File: src/rtl/hazard_scoreboard.sv
// Hazard and forwarding unit: tracks in-flight destinations in a shift-register
// scoreboard, forwards the youngest ready result and stalls decode on load-use.
module hazard_scoreboard #(
  parameter int WIDTH          = 32,
  parameter int REG_ADDR_WIDTH = 5,
  parameter int STAGES         = 3,
  parameter int LOAD_STAGE     = 2,
  parameter int CNT_WIDTH      = 16,
  localparam int SEL_W         = $clog2(STAGES + 1)
) (
  input  logic                      clk,
  input  logic                      reset,
  input  logic                      id_valid,
  input  logic [REG_ADDR_WIDTH-1:0] id_rs1,
  input  logic [REG_ADDR_WIDTH-1:0] id_rs2,
  input  logic                      id_rs1_used,
  input  logic                      id_rs2_used,
  input  logic [REG_ADDR_WIDTH-1:0] id_rd,
  input  logic                      id_wr_en,
  input  logic                      id_is_load,
  input  logic [WIDTH-1:0]          rf_data1,
  input  logic [WIDTH-1:0]          rf_data2,
  input  logic [STAGES*WIDTH-1:0]   stage_data,
  input  logic                      flush,
  output logic [WIDTH-1:0]          operand1,
  output logic [WIDTH-1:0]          operand2,
  output logic [SEL_W-1:0]          fwd_sel1,
  output logic [SEL_W-1:0]          fwd_sel2,
  output logic                      stall,
  output logic [CNT_WIDTH-1:0]      stall_count,
  output logic [CNT_WIDTH-1:0]      fwd_count,
  output logic [SEL_W-1:0]          inflight
);

  localparam int RAW = REG_ADDR_WIDTH;

  logic [STAGES-1:0]     r_valid;
  logic [STAGES*RAW-1:0] r_rd;
  logic [STAGES-1:0]     r_load;
  logic [CNT_WIDTH-1:0]  r_stall_cnt;
  logic [CNT_WIDTH-1:0]  r_fwd_cnt;
  logic [SEL_W-1:0]      r_inflight;

  logic [STAGES-1:0]     w_nxt_valid;
  logic [STAGES*RAW-1:0] w_nxt_rd;
  logic [STAGES-1:0]     w_nxt_load;
  logic [SEL_W+1:0]      w_src1;
  logic [SEL_W+1:0]      w_src2;
  logic                  w_hit1, w_hit2, w_rdy1, w_rdy2;
  logic [SEL_W-1:0]      w_k1, w_k2;
  logic                  w_stall;
  logic                  w_fwd_any;

  // Returns {hit, ready, entry}; scanning oldest to youngest lets the youngest match win.
  function automatic logic [SEL_W+1:0] find_src(
    input logic                  used,
    input logic [RAW-1:0]        idx,
    input logic [STAGES-1:0]     vld,
    input logic [STAGES*RAW-1:0] rds,
    input logic [STAGES-1:0]     lds
  );
    logic             hit;
    logic             rdy;
    logic [SEL_W-1:0] k_sel;
    hit   = 1'b0;
    rdy   = 1'b1;
    k_sel = '0;
    for (int k = STAGES; k >= 1; k--) begin
      if (used && (idx != '0) && vld[k-1] && (rds[(k-1)*RAW +: RAW] == idx)) begin
        hit   = 1'b1;
        k_sel = SEL_W'(k);
        rdy   = ~lds[k-1] || (k >= LOAD_STAGE);
      end
    end
    return {hit, rdy, k_sel};
  endfunction

  function automatic logic [SEL_W-1:0] popcount(input logic [STAGES-1:0] v);
    logic [SEL_W-1:0] cnt;
    cnt = '0;
    for (int i = 0; i < STAGES; i++) begin
      cnt = cnt + SEL_W'(v[i]);
    end
    return cnt;
  endfunction

  assign w_src1 = find_src(id_rs1_used, id_rs1, r_valid, r_rd, r_load);
  assign w_src2 = find_src(id_rs2_used, id_rs2, r_valid, r_rd, r_load);
  assign w_hit1 = w_src1[SEL_W+1];
  assign w_rdy1 = w_src1[SEL_W];
  assign w_k1   = w_src1[SEL_W-1:0];
  assign w_hit2 = w_src2[SEL_W+1];
  assign w_rdy2 = w_src2[SEL_W];
  assign w_k2   = w_src2[SEL_W-1:0];

  assign w_stall   = id_valid & ((w_hit1 & ~w_rdy1) | (w_hit2 & ~w_rdy2));
  assign fwd_sel1  = w_hit1 ? w_k1 : '0;
  assign fwd_sel2  = w_hit2 ? w_k2 : '0;
  assign w_fwd_any = id_valid & ~w_stall & ((fwd_sel1 != '0) | (fwd_sel2 != '0));

  // Operand select: register file unless an entry is matched.
  always_comb begin
    operand1 = rf_data1;
    operand2 = rf_data2;
    for (int k = 1; k <= STAGES; k++) begin
      if (fwd_sel1 == SEL_W'(k)) operand1 = stage_data[(k-1)*WIDTH +: WIDTH];
      if (fwd_sel2 == SEL_W'(k)) operand2 = stage_data[(k-1)*WIDTH +: WIDTH];
    end
  end

  // Next scoreboard contents: flush wins, otherwise shift and insert decode or a bubble.
  always_comb begin
    w_nxt_valid = '0;
    w_nxt_rd    = '0;
    w_nxt_load  = '0;
    if (!flush) begin
      w_nxt_valid[0]     = id_valid & ~w_stall & id_wr_en & (id_rd != '0);
      w_nxt_rd[RAW-1:0]  = id_rd;
      w_nxt_load[0]      = id_is_load;
      for (int k = 1; k < STAGES; k++) begin
        w_nxt_valid[k]           = r_valid[k-1];
        w_nxt_rd[k*RAW +: RAW]   = r_rd[(k-1)*RAW +: RAW];
        w_nxt_load[k]            = r_load[k-1];
      end
    end else begin
      w_nxt_valid = '0;
    end
  end

  // Scoreboard state, occupancy and saturating performance counters.
  always_ff @(posedge clk or posedge reset) begin
    if (reset) begin
      r_valid     <= '0;
      r_rd        <= '0;
      r_load      <= '0;
      r_inflight  <= '0;
      r_stall_cnt <= '0;
      r_fwd_cnt   <= '0;
    end else begin
      r_valid    <= w_nxt_valid;
      r_rd       <= w_nxt_rd;
      r_load     <= w_nxt_load;
      r_inflight <= popcount(w_nxt_valid);
      if (w_stall && (r_stall_cnt != {CNT_WIDTH{1'b1}})) begin
        r_stall_cnt <= r_stall_cnt + {{(CNT_WIDTH-1){1'b0}}, 1'b1};
      end
      if (w_fwd_any && (r_fwd_cnt != {CNT_WIDTH{1'b1}})) begin
        r_fwd_cnt <= r_fwd_cnt + {{(CNT_WIDTH-1){1'b0}}, 1'b1};
      end
    end
  end

  assign stall       = w_stall;
  assign stall_count = r_stall_cnt;
  assign fwd_count   = r_fwd_cnt;
  assign inflight    = r_inflight;

endmodule

File: config.mk
export PLATFORM = asap7
export DESIGN_NAME = hazard_scoreboard
export DESIGN_NICKNAME = d
export VERILOG_FILES = /design/src/rtl/hazard_scoreboard.sv
export SDC_FILE = /design/constraint.sdc
export NUM_CORES = 1
export LEC_CHECK = 0
export ABC_AREA = 0
export BUFFER_PORTS_ARGS = -buffer_cell BUFx3_ASAP7_75t_R
export CORE_MARGIN = 0.75
export CORE_UTILIZATION = 40
export CORNER = BC
export DETAILED_ROUTE_END_ITERATION = 10
export GPL_ROUTABILITY_DRIVEN = 0
export PLACE_DENSITY = 0.69
export SETUP_SLACK_MARGIN = 30.0
export SYNTH_ARGS = -nofsm -noshare
export SYNTH_HDL_FRONTEND = slang
export SYNTH_SLANG_ARGS = --single-unit
File: constraint.sdc
# times in ps, capacitances in fF
create_clock -name clk -period 660 [get_ports clk]
set_input_delay 66 -clock clk [delete_from_list [all_inputs] [get_ports clk]]
set_output_delay 66 -clock clk [all_outputs]
set_load 1 [all_outputs]
After elaboration in Yosys (flattened, before gate mapping)
Cells that the tools add are included.

$add $sub $neg: 4. Multipliers: 0. Divide/modulo/power cells: 0. Order comparisons: 0. Equal/unequal tests: 14. Shift operators: 0. Muxes and demuxes: 25. Bitwise logic cells: 13. Reductions and logical operators: 21.

Operators with widths (count): two-way mux 32 bit (6); adder 16 x 1 -> 16 bit (second input constant) (2); inequality test 16 bit (second input constant) (2); == test 5 bit (6); logical AND 1 bit (16); two-way mux 2 bit (8); two-way mux 15 bit (1); nonzero test 5 bit (3); two-way mux 1 bit (9); == test 2 bit (second input constant) (4); bitwise AND 1 bit (7); == test 2 x 1 -> 1 bit (second input constant) (2); inverter 1 bit (4); nonzero test 2 bit (2); two-way mux 3 bit (1); adder 1 x 1 -> 2 bit (1); adder 2 x 1 -> 2 bit (1); OR 1 bit (2).

Register bits after elaboration: 53. Bits in latches: 0. Memory bits (writable): 0. Bits in read-only memories: 0. Bits of input ports: 183. Output and inout bits: 103. Logic and storage cells: 83. Memories kept: 0.

Depth between registers and ports, before layout
Gate-level depths: netlist of run 1.

Depth after elaboration: 17. Gate-level depth with buffers: 10. Mapped depth without buffers: 7.

Least setup slack after synthesis of run 1
OpenSTA, ideal clock, no wires.

Path type: in2out. From: input id_rs1[1]. To: output operand1[1]. Data arrival time: 240.0 ps. Required time: 594.0 ps. Path slack: 354.0 ps. Cell stages on the path: 9. Path through: BUFx4f XNOR2x1 OR4x1 OR4x1 BUFx6f NAND3x1 BUFx2 OA22x2 OA21x2.

Word-level cells in the longest chain between the ends: 12. Elaborated cells between the ends (all ways): 24.

Ends and longest elaborated chain: start, declared (line 14) `input logic [REG_ADDR_WIDTH-1:0] id_rs1,`; nonzero test 5 bit (line 69) `if (used && (idx != '0) && vld[k-1] && (rds[(k-1)*RAW +: RAW] == idx)) begin`; logical AND 1 bit (3 in series) (line 69); two-way mux 2 bit / two-way mux 1 bit (equally long branches) (3 in series) (line 69); two-way mux 2 bit (*) (line 97) `assign fwd_sel1 = w_hit1 ? w_k1 : '0;`; == test 2 x 1 -> 1 bit (line 106) `if (fwd_sel1 == SEL_W'(k)) operand1 = stage_data[(k-1)*WIDTH +: WIDTH];`; two-way mux 32 bit (2 in series) (line 106); two-way mux 32 bit (*) (line 106); end, declared (line 25) `output logic [WIDTH-1:0] operand1,`.

Mark *: on every way between the ends. The rest lies on a longest branch, timed or not.

Worst setup path in the final report of run 1
From: register r_rd[9]. To: output operand1[3].

Word-level cells in the longest chain between the ends: 9. Elaborated cells between the ends (all ways): 13.

Ends and longest elaborated chain: start, declared (line 38) `logic [STAGES*RAW-1:0] r_rd;`; start signal, assigned (line 141) `r_rd <= w_nxt_rd;`; == test 5 bit (*) (line 69); logical AND 1 bit (*) (line 69); two-way mux 2 bit / two-way mux 1 bit (equally long branches) (2 in series) (line 69); two-way mux 2 bit (*) (line 97); == test 2 x 1 -> 1 bit (line 106); two-way mux 32 bit (2 in series) (line 106); two-way mux 32 bit (*) (line 106).

Marked as above.

==> metrics.csv, run 1 <==
stage,metric,value,unit
outcome,outcome,"finished, final reports clean",
global_route,largest net degree at the start of global routing,54,
route,Wirelength per Cell,2.47,um
route,Final ANT Viol Nets,0,
timing,Worst-Margin Slew,226,ps
route,# DRC,0,
route,initial detailed-routing violation count,198,
clocking,hold-fix buffers at CTS,0,
synthesis,synth unique cells,31,
layout,layout cell share with drive strength beyond 1,0.678,
timing,final worst path period share,0.724,
timing,Max Slew Vio Count,0,
route,Vias/cell,7.35,
run,maxcap violations,0,
worst_hold_path,Worst Hold Class,in -> reg,
worst_hold_path,min-delay src,id_is_load,
clocking,CTS buffer count,5,
power,P_leak,60.8,nW
setup_path,CP max FO,36,
power,worst vdd rail ir drop,0.00119,V
route,1st-pass router iterations,4,
setup_path,CP Class,reg -> out,
clocking,clock latency on the worst-skew pair,45,ps
global_route,total gr overflow,0,
worst_hold_path,worst hold stages,2,
setup_path,Worst path max stage delay,92,ps
clocking,clock-pin slew on the worst setup and hold paths,22,ps
place,# port buffers,285,
global_route,first-pass GRT wire length,3440,um
synthesis,Yosys reg bits,53,
setup_path,Reg2Reg Depth,7,
floorplanning,initial core utilization,0.408,
setup_path,worst reg2reg startpoint,r_rd[9],
timing,final hold violations,0,
layout,Antenna Cells,0,
clocking,Root Driver,BUFx4,
setup_path,Critical-path top delay cell,OR4x1,
setup_path,WP buf/inv,2,
timing,Fmax,2090,MHz
setup_path,R2R Setup Slk,290,ps
synthesis,"Avg Cell Area, Syn",0.141,um2
floorplanning,die width,14.9,um
setup_path,crit end category,primary output,
layout,"Non-Filler Cell Area, Final",100,um2
layout,nets@finish,1006,
setup_path,worst path required time,594,ps
global_route,vias in the first global route,6320,
setup_path,worst r2r dst,fwd_count[10],
floorplanning,io pins,286,
power,Pwr Density,2580,nW/um2
layout,Syn-to-layout area delta,39.1,%
clocking,H-tree depth,2,
timing,# setup viols final,0,
floorplanning,full die area,223,um2
route,DRT Wirelength,2270,um
clocking,clock sinks,53,
timing,minimum clock period,478,ps
setup_path,Critical Path AT,412,ps
clocking,Post-CTS Resized,0,
floorplanning,core area,177,um2
route,Vias,6768,
timing,final setup TNS,0,ps
clocking,CTS tree,built,
worst_hold_path,Hold Path End,r_load[0],
synthesis,Post-Syn Instances,511,
synthesis,cell area after synthesis,72.2,um2
setup_path,Critical Path Stages,8,
setup_path,Critical Path Start Type,flop,
floorplanning,# rows,49,
clocking,Setup Buffers After CTS,0,
setup_path,CP cell instances,"XNOR2x2, OR4x1, OR4x1, NAND3x1, BUFx3, OA22x2, OA21x2, BUFx3",
timing,Final Skew,3.03,ps
setup_path,"CP delay by family, top",simple AND/OR/NAND/NOR gates,
timing,Rel. slew slack,0.293,
timing,RSZ-0062 raised after global routing,false,
place,Area after DPL,99.7,um2
synthesis,post-synthesis sequential area ratio,0.278,
synthesis,yosys warns,1,
floorplanning,Die H,14.9,um
global_route,GRT Overall Usage,0.119,
place,DP HPWL,1800,um
clocking,CTS Buffer Depth,2,
==> cell families (layout without fill, tap and decap cells) <==
family / after synthesis / in the layout / share of synthesized area
AO/OA/AOI/OAI: 216 / 216 / 0.391
XOR/XNOR: 49 / 49 / 0.111
adder cells (fa/ha/maj): 1 / 1 / 0.00283
buffers and inverters: 81 / 341 / 0.0698
flip-flops: 53 / 53 / 0.278
other: 1 / 53 / 0.000606
AND/OR/NAND/NOR: 110 / 110 / 0.146
==> layout by cell type (no fill, tap or decap), types with 4 or more instances in the layout <==
cell	Yosys	routed
NOR2x1	22	22
BUFx4	0	5
INVx1	40	40
OR4x1	20	20
AOI21x1	4	4
NAND2x1	8	8
AND4x1	4	4
OR2x2	4	4
XNOR2x2	32	32
TIEHIx1	1	53
XNOR2x1	11	11
OA22x2	129	129
BUFx3	3	293
AND2x2	15	15
OR5x1	6	6
OAI21x1	6	6
DFFASRHQNx1	53	53
XOR2x2	5	5
OR3x1	23	23
OA21x2	69	69
==> flip-flops by register name (all words and copies together), names as in the netlist <==
| register | cells |
|---|---|
| r_valid | 3 |
| r_load | 1 |
| stall_count | 16 |
| fwd_count | 16 |
| inflight | 2 |
| r_rd | 15 |
==> power breakdown <==
group	switching (mW)	internal [mW]	leakage, nW
Sequential	0.00597	0.0827	5.64
Combinational	0.0380	0.0703	54.6
Clock	0.0399	0.0224	0.554
==> how the worst max path moves through the flow <==
stage          slack, ps          end       from
2_1_floorplan        354  operand1[1]  id_rs1[1]
3_3_place_gp         222  operand1[4]  id_rs1[4]
3_5_place_dp         219  operand1[3]  id_rs1[4]
4_1_cts              194  operand1[3]    r_rd[9]
5_1_grt              173  operand1[8]    r_rd[9]
6_report             182  operand1[3]    r_rd[9]
==> metrics by stage <==
| stage | setup slack, ps | hold WS, ps | power [mW] | std cells | utilization |
|---|---|---|---|---|---|
| final | 182 | 30.0 | 0.259 | 921 | 0.567 |
| after global routing | 173 | 28.0 | 0.268 | 921 | 0.567 |
| after CTS | 194 | 29.3 | 0.260 | 921 | 0.567 |
| after detailed placement | 219 | 43.9 | 0.199 | 913 | 0.563 |
| after global placement | 222 | 42.8 | 0.198 | 913 | 0.563 |
| after floorplan | 354 | 41.0 | 0.140 | 563 | - |
==> layout make-up <==
type                    instances  area [um2]
clock inverters                 2       0.175
multi-input cells             376        47.0
repair buffers                293        25.6
inverters                      40        1.75
well taps                      98        2.86
tie cells                      53        2.32
flip-flops and latches         53        20.1
fillers                       922        76.7
clock buffers                   6       0.583
==> routing by layer <==
layer	wire, um	global-route usage	share of wire	vias to the layer above
M1	-	-	-	2446
M2	762	0.267	0.34	3567
M3	1050	0.232	0.46	624
M4	338	0.0440	0.15	131
M5	120	0.0393	0.053	0
M6	0	0	0	0
M7	0	0	0	-
==> cell usage after synthesis <==
| cell type | number | area share |
|---|---|---|
| BUFx2 | 34 | 0.034 |
| AND5x1 | 1 | 0.0016 |
| OR3x1 | 23 | 0.028 |
| AND2x2 | 15 | 0.018 |
| OA21x2 | 69 | 0.097 |
| XOR2x2 | 5 | 0.011 |
| AND3x1 | 2 | 0.0024 |
| NAND2x1 | 8 | 0.0097 |
| XOR2x1 | 1 | 0.0024 |
| OA22x2 | 129 | 0.26 |
| OR4x1 | 20 | 0.028 |
| OAI21x1 | 6 | 0.0097 |
| AND4x1 | 4 | 0.0057 |
| OR2x2 | 4 | 0.0048 |
| BUFx3 | 3 | 0.0036 |
| XNOR2x2 | 32 | 0.071 |
| BUFx4f | 1 | 0.0016 |
| INVx1 | 40 | 0.024 |
| NAND3x1 | 3 | 0.0067 |
| DFFASRHQNx1 | 53 | 0.28 |
| NOR2x1 | 22 | 0.027 |
| AOI22x1 | 2 | 0.0040 |
| AO211x2 | 3 | 0.0097 |
| TIEHIx1 | 1 | 0.00061 |
| BUFx6f | 3 | 0.0061 |
| AOI21x1 | 4 | 0.0065 |
| AO21x1 | 3 | 0.0036 |
| XNOR2x1 | 11 | 0.027 |
| FAx1 | 1 | 0.0028 |
| OR5x1 | 6 | 0.0097 |
| NOR3x1 | 2 | 0.0044 |
Note: power is estimated with default switching activity, not from simulation.
==> inputs of run 2 (changes only) <==
--- a/config.mk
+++ b/config.mk
@@ -12,7 +12,7 @@
 export CORNER = BC
 export DETAILED_ROUTE_END_ITERATION = 10
 export GPL_ROUTABILITY_DRIVEN = 0
-export PLACE_DENSITY = 0.69
+export PLACE_DENSITY = 0.72
 export SETUP_SLACK_MARGIN = 30.0
 export SYNTH_ARGS = -nofsm -noshare
 export SYNTH_HDL_FRONTEND = slang
==> constraint.sdc (replaced) <==
# times in ps, capacitances in fF
create_clock -name clk -period 400 [get_ports clk]
set_input_delay 40 -clock clk [delete_from_list [all_inputs] [get_ports clk]]
set_output_delay 40 -clock clk [all_outputs]
set_load 1 [all_outputs]
==> run 2 against run 1 <==
Net effect: setup slack worse by 140 ps; die area unchanged; count of clock-buffer cells in the layout unchanged; critical path depth unchanged; register-to-register slack worse by 200 ps; final cell count up 0.22%; clock power up 93%; hold slack worse by 27 ps; total power up 71%; sequential cell count unchanged; critical path type unchanged; routed wire length up 1.8%.
==> metrics.csv, run 2 (synthesis gave the netlist of run 1 again) <==
stage,metric,value,unit
timing,Rel. slew slack,0.446,
route,WL M3,1060,um
timing,final hold violations,0,
route,DRT M2 WL,772,um
power,Tot Pwr,445,uW
power,Clock Power Share,0.269,
worst_hold_path,Worst Hold Class,in -> reg,
global_route,first-pass GRT wire length,3540,um
clocking,hold-fix buffers at CTS,0,
layout,final core utilization,0.569,
timing,RSZ-0062 raised after global routing,false,
clocking,CTS tree,built,
power,switching pwr,141,uW
clocking,CTS Buffer Depth,2,
setup_path,Worst path max stage delay,57,ps
clocking,clock sinks,53,
layout,Syn-to-layout area delta,39.6,%
route,Final ANT Viol Nets,0,
clocking,Setup Buffers After CTS,0,
layout,nets@finish,1008,
clocking,CTS buffer count,5,
floorplanning,core area,177,um2
clocking,H-tree depth,2,
route,Vias,6773,
route,initial detailed-routing violation count,155,
place,DP HPWL,1820,um
global_route,total gr overflow,0,
clocking,Post-CTS Resized,0,
layout,"most common cell after layout, fill and taps aside",BUFx3,
power,share of power burned in registers,0.329,
power,internal power,303,uW
power,Switching Share,0.317,
route,# DRC,0,
floorplanning,io pins,286,
clocking,clock-pin slew on the worst setup and hold paths,24,ps
route,Wirelength per Cell,2.50,um
setup_path,crit end category,primary output,
timing,Final Skew,3.94,ps
setup_path,CP cell instances,"XNOR2x1, OR4x1, OR4x1, NAND2x1, BUFx6f, OA22x2, OA21x2, BUFx3",
power,part of the power in combinational logic,0.401,
layout,"commonest cells after routing, fill and taps aside","BUFx3 (294), OA22x2 (129), OA21x2 (69)",
layout,Antenna Cells,0,
floorplanning,full die area,223,um2
timing,# setup viols final,0,
power,Pwr Density,4410,nW/um2
floorplanning,Die H,14.9,um
route,Vias/cell,7.34,
timing,Max Slew Vio Count,0,
setup_path,CP max FO,19,
floorplanning,die width,14.9,um
route,1st-pass router iterations,3,
global_route,vias in the first global route,6563,
place,Placed Cells,915,
global_route,GRT Overall Usage,0.122,
global_route,largest net degree at the start of global routing,35,
floorplanning,# rows,49,
setup_path,Critical-path top delay cell,DFFASRHQNx1,
route,DRT Wirelength,2310,um
setup_path,"most used cell, CP",OR4x1,
timing,final worst path period share,0.883,
timing,Fmax,2830,MHz
run,maxcap violations,0,
setup_path,CP Class,reg -> out,
setup_path,Critical Path AT,313,ps
layout,fin cells,923,
clocking,clock latency on the worst-skew pair,45,ps
power,worst vdd rail ir drop,0.00202,V
power,P_leak,61.3,nW
setup_path,Critical Path Start Type,flop,
timing,Hold WS,3.21,ps
setup_path,worst path required time,360,ps
layout,layout cell share with drive strength beyond 1,0.679,
clocking,Root Driver,BUFx4,
place,# port buffers,285,
route,routed length on M4,347,um
timing,Worst-Margin Slew,177,ps
outcome,outcome,"finished, final reports clean",
floorplanning,initial core utilization,0.408,
timing,minimum clock period,353,ps
timing,final setup TNS,0,ps
==> run 2: cell types whose count changed in the layout (fill, tap and decap cells not counted) <==
| cell | delta |
|---|---|
| INVx3 | -1 |
| BUFx3 | +1 |
| BUFx12 | +1 |
| INVx4 | +1 |
| BUFx6f | +1 |
| BUFx2 | -1 |
==> run 2: cell type report <==
type / count / area (um2)
fillers: 916 / 76.3
multi-input cells: 376 / 47.0
repair buffers: 295 / 25.9
flip-flops and latches: 53 / 20.1
well taps: 98 / 2.86
tie cells: 53 / 2.32
inverters: 40 / 1.75
clock buffers: 6 / 0.744
clock inverters: 2 / 0.190
==> run 2: critical path: cells and delay by family (launching register included) <==
| kind | cells | cell delay, ps |
|---|---|---|
| AND/OR/NAND/NOR | 3 | 104 |
| flip-flops | 1 | 57 |
| AO/OA/AOI/OAI | 2 | 35 |
| XOR/XNOR | 1 | 20 |
| buffers and inverters | 2 | 40 |
==> run 2: final timing paths <==
check / start / endpoint / slack (ps) / cells past startpoint
max reg2reg: r_rd[6] / fwd_count[10] / 93 / 8
min: id_is_load / r_load[0] / 3 / 2
min in group asynchronous: reset / fwd_count[3] / 32 / 2
min reg2reg: fwd_count[15] / fwd_count[15] / 45 / 1
max: r_rd[6] / operand2[9] / 47 / 8
max in group asynchronous: reset / inflight[0] / 276 / 3
==> run 2: power groups by stage <==
stage,sequential (mW),clock [mW],combinational [mW]
after floorplan,0.149,0,0.0824
after global placement,0.150,0,0.176
after detailed placement,0.150,0,0.178
after CTS,0.146,0.121,0.178
after global routing,0.147,0.127,0.185
final,0.146,0.120,0.178
==> run 2: routing by layer <==
layer  up-vias  track usage
M1        2449            -
M2        3588        0.263
M3         601        0.240
M4         133       0.0511
M5           2       0.0428
M6           0            0
M7           -            0
==> run 2: per-stage QoR <==
step | area, um2 | setup slack (ps)
final | 101 | 46.9
after global routing | 101 | 41.1
after CTS | 101 | 52.1
after detailed placement | 99.9 | 95.9
after global placement | 99.9 | 96.2
after floorplan | 74.5 | 136
==> inputs of run 3 (changes only) <==
--- a/config.mk
+++ b/config.mk
@@ -6,7 +6,7 @@
 export NUM_CORES = 1
 export LEC_CHECK = 0
 export ABC_AREA = 0
-export BUFFER_PORTS_ARGS = -buffer_cell BUFx3_ASAP7_75t_R
+export BUFFER_PORTS_ARGS = -buffer_cell BUFx2_ASAP7_75t_R
 export CORE_MARGIN = 0.75
 export CORE_UTILIZATION = 40
 export CORNER = BC
==> run 3 against run 2 <==
Net effect: register-to-register slack got worse by 19 ps; clock power fell by 11%; design area fell by 3.8%; sequential share of layout area rose by 0.78 points; count of clock-buffer cells in the layout fell by 1; non-clock buffer count did not move; sequential power barely moved; utilization fell by 2.1 points; critical path depth did not move.
==> metrics.csv, run 3 (synthesis gave the netlist of run 1 again) <==
stage,metric,value,unit
outcome,outcome,"finished, final reports clean",
place,# port buffers,285,
clocking,hold-fix buffers at CTS,0,
timing,final worst path period share,0.896,
clocking,clock latency on the worst-skew pair,45,ps
timing,# setup viols final,0,
global_route,largest net degree at the start of global routing,36,
timing,RSZ-0062 raised after global routing,false,
setup_path,worst reg2reg startpoint,r_rd[9],
clocking,clock sinks,53,
power,worst vdd rail ir drop,0.00236,V
setup_path,CP Class,reg -> out,
power,Tot Pwr,410,uW
timing,Setup WS post-layout,41.6,ps
layout,fin cells,923,
clocking,clock-pin slew on the worst setup and hold paths,24,ps
setup_path,CP max FO,32,
place,DP HPWL,1700,um
global_route,vias in the first global route,6371,
layout,"most common cell after layout, fill and taps aside",BUFx2,
worst_hold_path,Worst Hold Class,in -> reg,
floorplanning,io pins,286,
worst_hold_path,min-delay src,id_rd[1],
setup_path,Critical Path AT,318,ps
power,switching pwr,141,uW
timing,Rel. slew slack,0.403,
setup_path,R2R Setup Slk,75,ps
layout,"commonest cells after routing, fill and taps aside","BUFx2 (285), OA22x2 (129), OA21x2 (69)",
clocking,Setup Buffers After CTS,0,
global_route,first-pass GRT wire length,3270,um
timing,minimum clock period,358,ps
setup_path,Reg2Reg Depth,8,
route,# DRC,0,
place,Place WS,82.3,ps
route,Wirelength per Cell,2.32,um
power,part of the power in combinational logic,0.380,
route,1st-pass router iterations,4,
timing,final hold violations,0,
power,Clock Power Share,0.262,
power,Pwr Density,4220,nW/um2
clocking,H-tree depth,2,
power,P_leak,54.9,nW
floorplanning,# rows,49,
route,Vias/cell,7.18,
timing,Fmax,2790,MHz
run,maxcap violations,0,
setup_path,worst path required time,360,ps
floorplanning,full die area,223,um2
floorplanning,Die H,14.9,um
clocking,Root Driver,BUFx4,
layout,Syn-to-layout area delta,34.4,%
worst_hold_path,worst hold stages,2,
timing,Final Skew,3.85,ps
power,internal power,268,uW
clocking,CTS Buffer Depth,2,
setup_path,Critical Path Start Type,flop,
floorplanning,initial core utilization,0.408,
route,Vias,6631,
setup_path,crit end category,primary output,
route,Final ANT Viol Nets,0,
layout,Fillers,951,
layout,Antenna Cells,0,
setup_path,worst r2r dst,fwd_count[10],
power,share of power burned in registers,0.358,
route,DRT Wirelength,2140,um
global_route,total gr overflow,0,
layout,nets@finish,1008,
timing,Worst-Margin Slew,191,ps
place,Placed Cells,915,
layout,layout cell share with drive strength beyond 1,0.682,
floorplanning,core area,177,um2
global_route,GRT Overall Usage,0.112,
clocking,CTS tree,built,
clocking,CTS buffer count,5,
route,initial detailed-routing violation count,150,
worst_hold_path,Hold Path End,r_rd[1],
floorplanning,die width,14.9,um
power,Switching Share,0.345,
timing,final setup TNS,0,ps
timing,Max Slew Vio Count,0,
==> run 3: cell count changes in the layout (fill, tap and decap cells not counted) <==
cell,delta
INVx5,-1
BUFx2,+285
NAND3x1,-1
NAND2x2,+1
OR4x1,-1
NAND2x1,-1
NAND3x2,+1
BUFx12,-1
BUFx6f,+1
OR4x2,+1
INVx4,+1
BUFx3,-286
CKINVDCx6p67,+1
==> run 3: timing repair <==
action,in CTS,in global routing
gates resized for setup,0,3
setup endpoints to repair,0,48
endpoints found under the hold margin,0,0
==> run 3: power by group through the flow <==
stage | combinational (mW) | sequential [mW] | clock [mW]
after floorplan | 0.0824 | 0.149 | 0
after global placement | 0.155 | 0.151 | 0
after detailed placement | 0.155 | 0.150 | 0
after CTS | 0.156 | 0.146 | 0.109
after global routing | 0.162 | 0.147 | 0.115
final | 0.156 | 0.146 | 0.107
==> run 3: stage by stage <==
stage / area (um2) / hold slack (ps) / util
5_1_grt: 97.1 / 3.08 / 0.548
3_3_place_gp: 95.8 / 43.6 / 0.541
3_5_place_dp: 95.8 / 43.2 / 0.541
6_report: 97.1 / 4.89 / 0.548
4_1_cts: 96.9 / 4.35 / 0.547
2_1_floorplan: 74.5 / 34.5 / -
==> run 3: how the worst max path moves through the flow <==
stage,startpoint,end,slack (ps),cells after the start
3_3_place_gp,id_rs2[4],operand2[6],84,9
3_5_place_dp,id_rs1[0],fwd_count[10],82,9
5_1_grt,r_rd[9],operand1[12],34,8
6_report,r_rd[9],operand2[11],42,8
4_1_cts,r_rd[6],operand2[5],33,8
2_1_floorplan,r_rd[6],operand2[10],136,8
==> run 3: metal layers <==
layer | vias to the layer above | track usage | routed length, um
M1 | 2450 | - | -
M2 | 3487 | 0.269 | 779
M3 | 568 | 0.209 | 939
M4 | 126 | 0.0331 | 309
M5 | 0 | 0.0357 | 110
M6 | 0 | 0 | 0
M7 | - | 0 | 0
==> run 3: area by class of cell <==
| class | count | area, um2 | area share |
|---|---|---|---|
| inverters | 40 | 1.75 | 0.0180 |
| tie cells | 53 | 2.32 | 0.0239 |
| well taps | 98 | 2.86 | 0.0294 |
| multi-input cells | 376 | 47.3 | 0.487 |
| clock buffers | 5 | 0.510 | 0.00526 |
| flip-flops and latches | 53 | 20.1 | 0.207 |
| repair buffers | 295 | 21.8 | 0.224 |
| clock inverters | 3 | 0.525 | 0.00541 |
==> run 3: worst max-delay path, cell delays in order (launching register included) <==
cell         delay [ps]
DFFASRHQNx1          57
XNOR2x1              21
OR4x1                26
OR4x2                48
NAND3x1              22
BUFx3                35
OA22x2               24
OA21x2               16
BUFx2                14
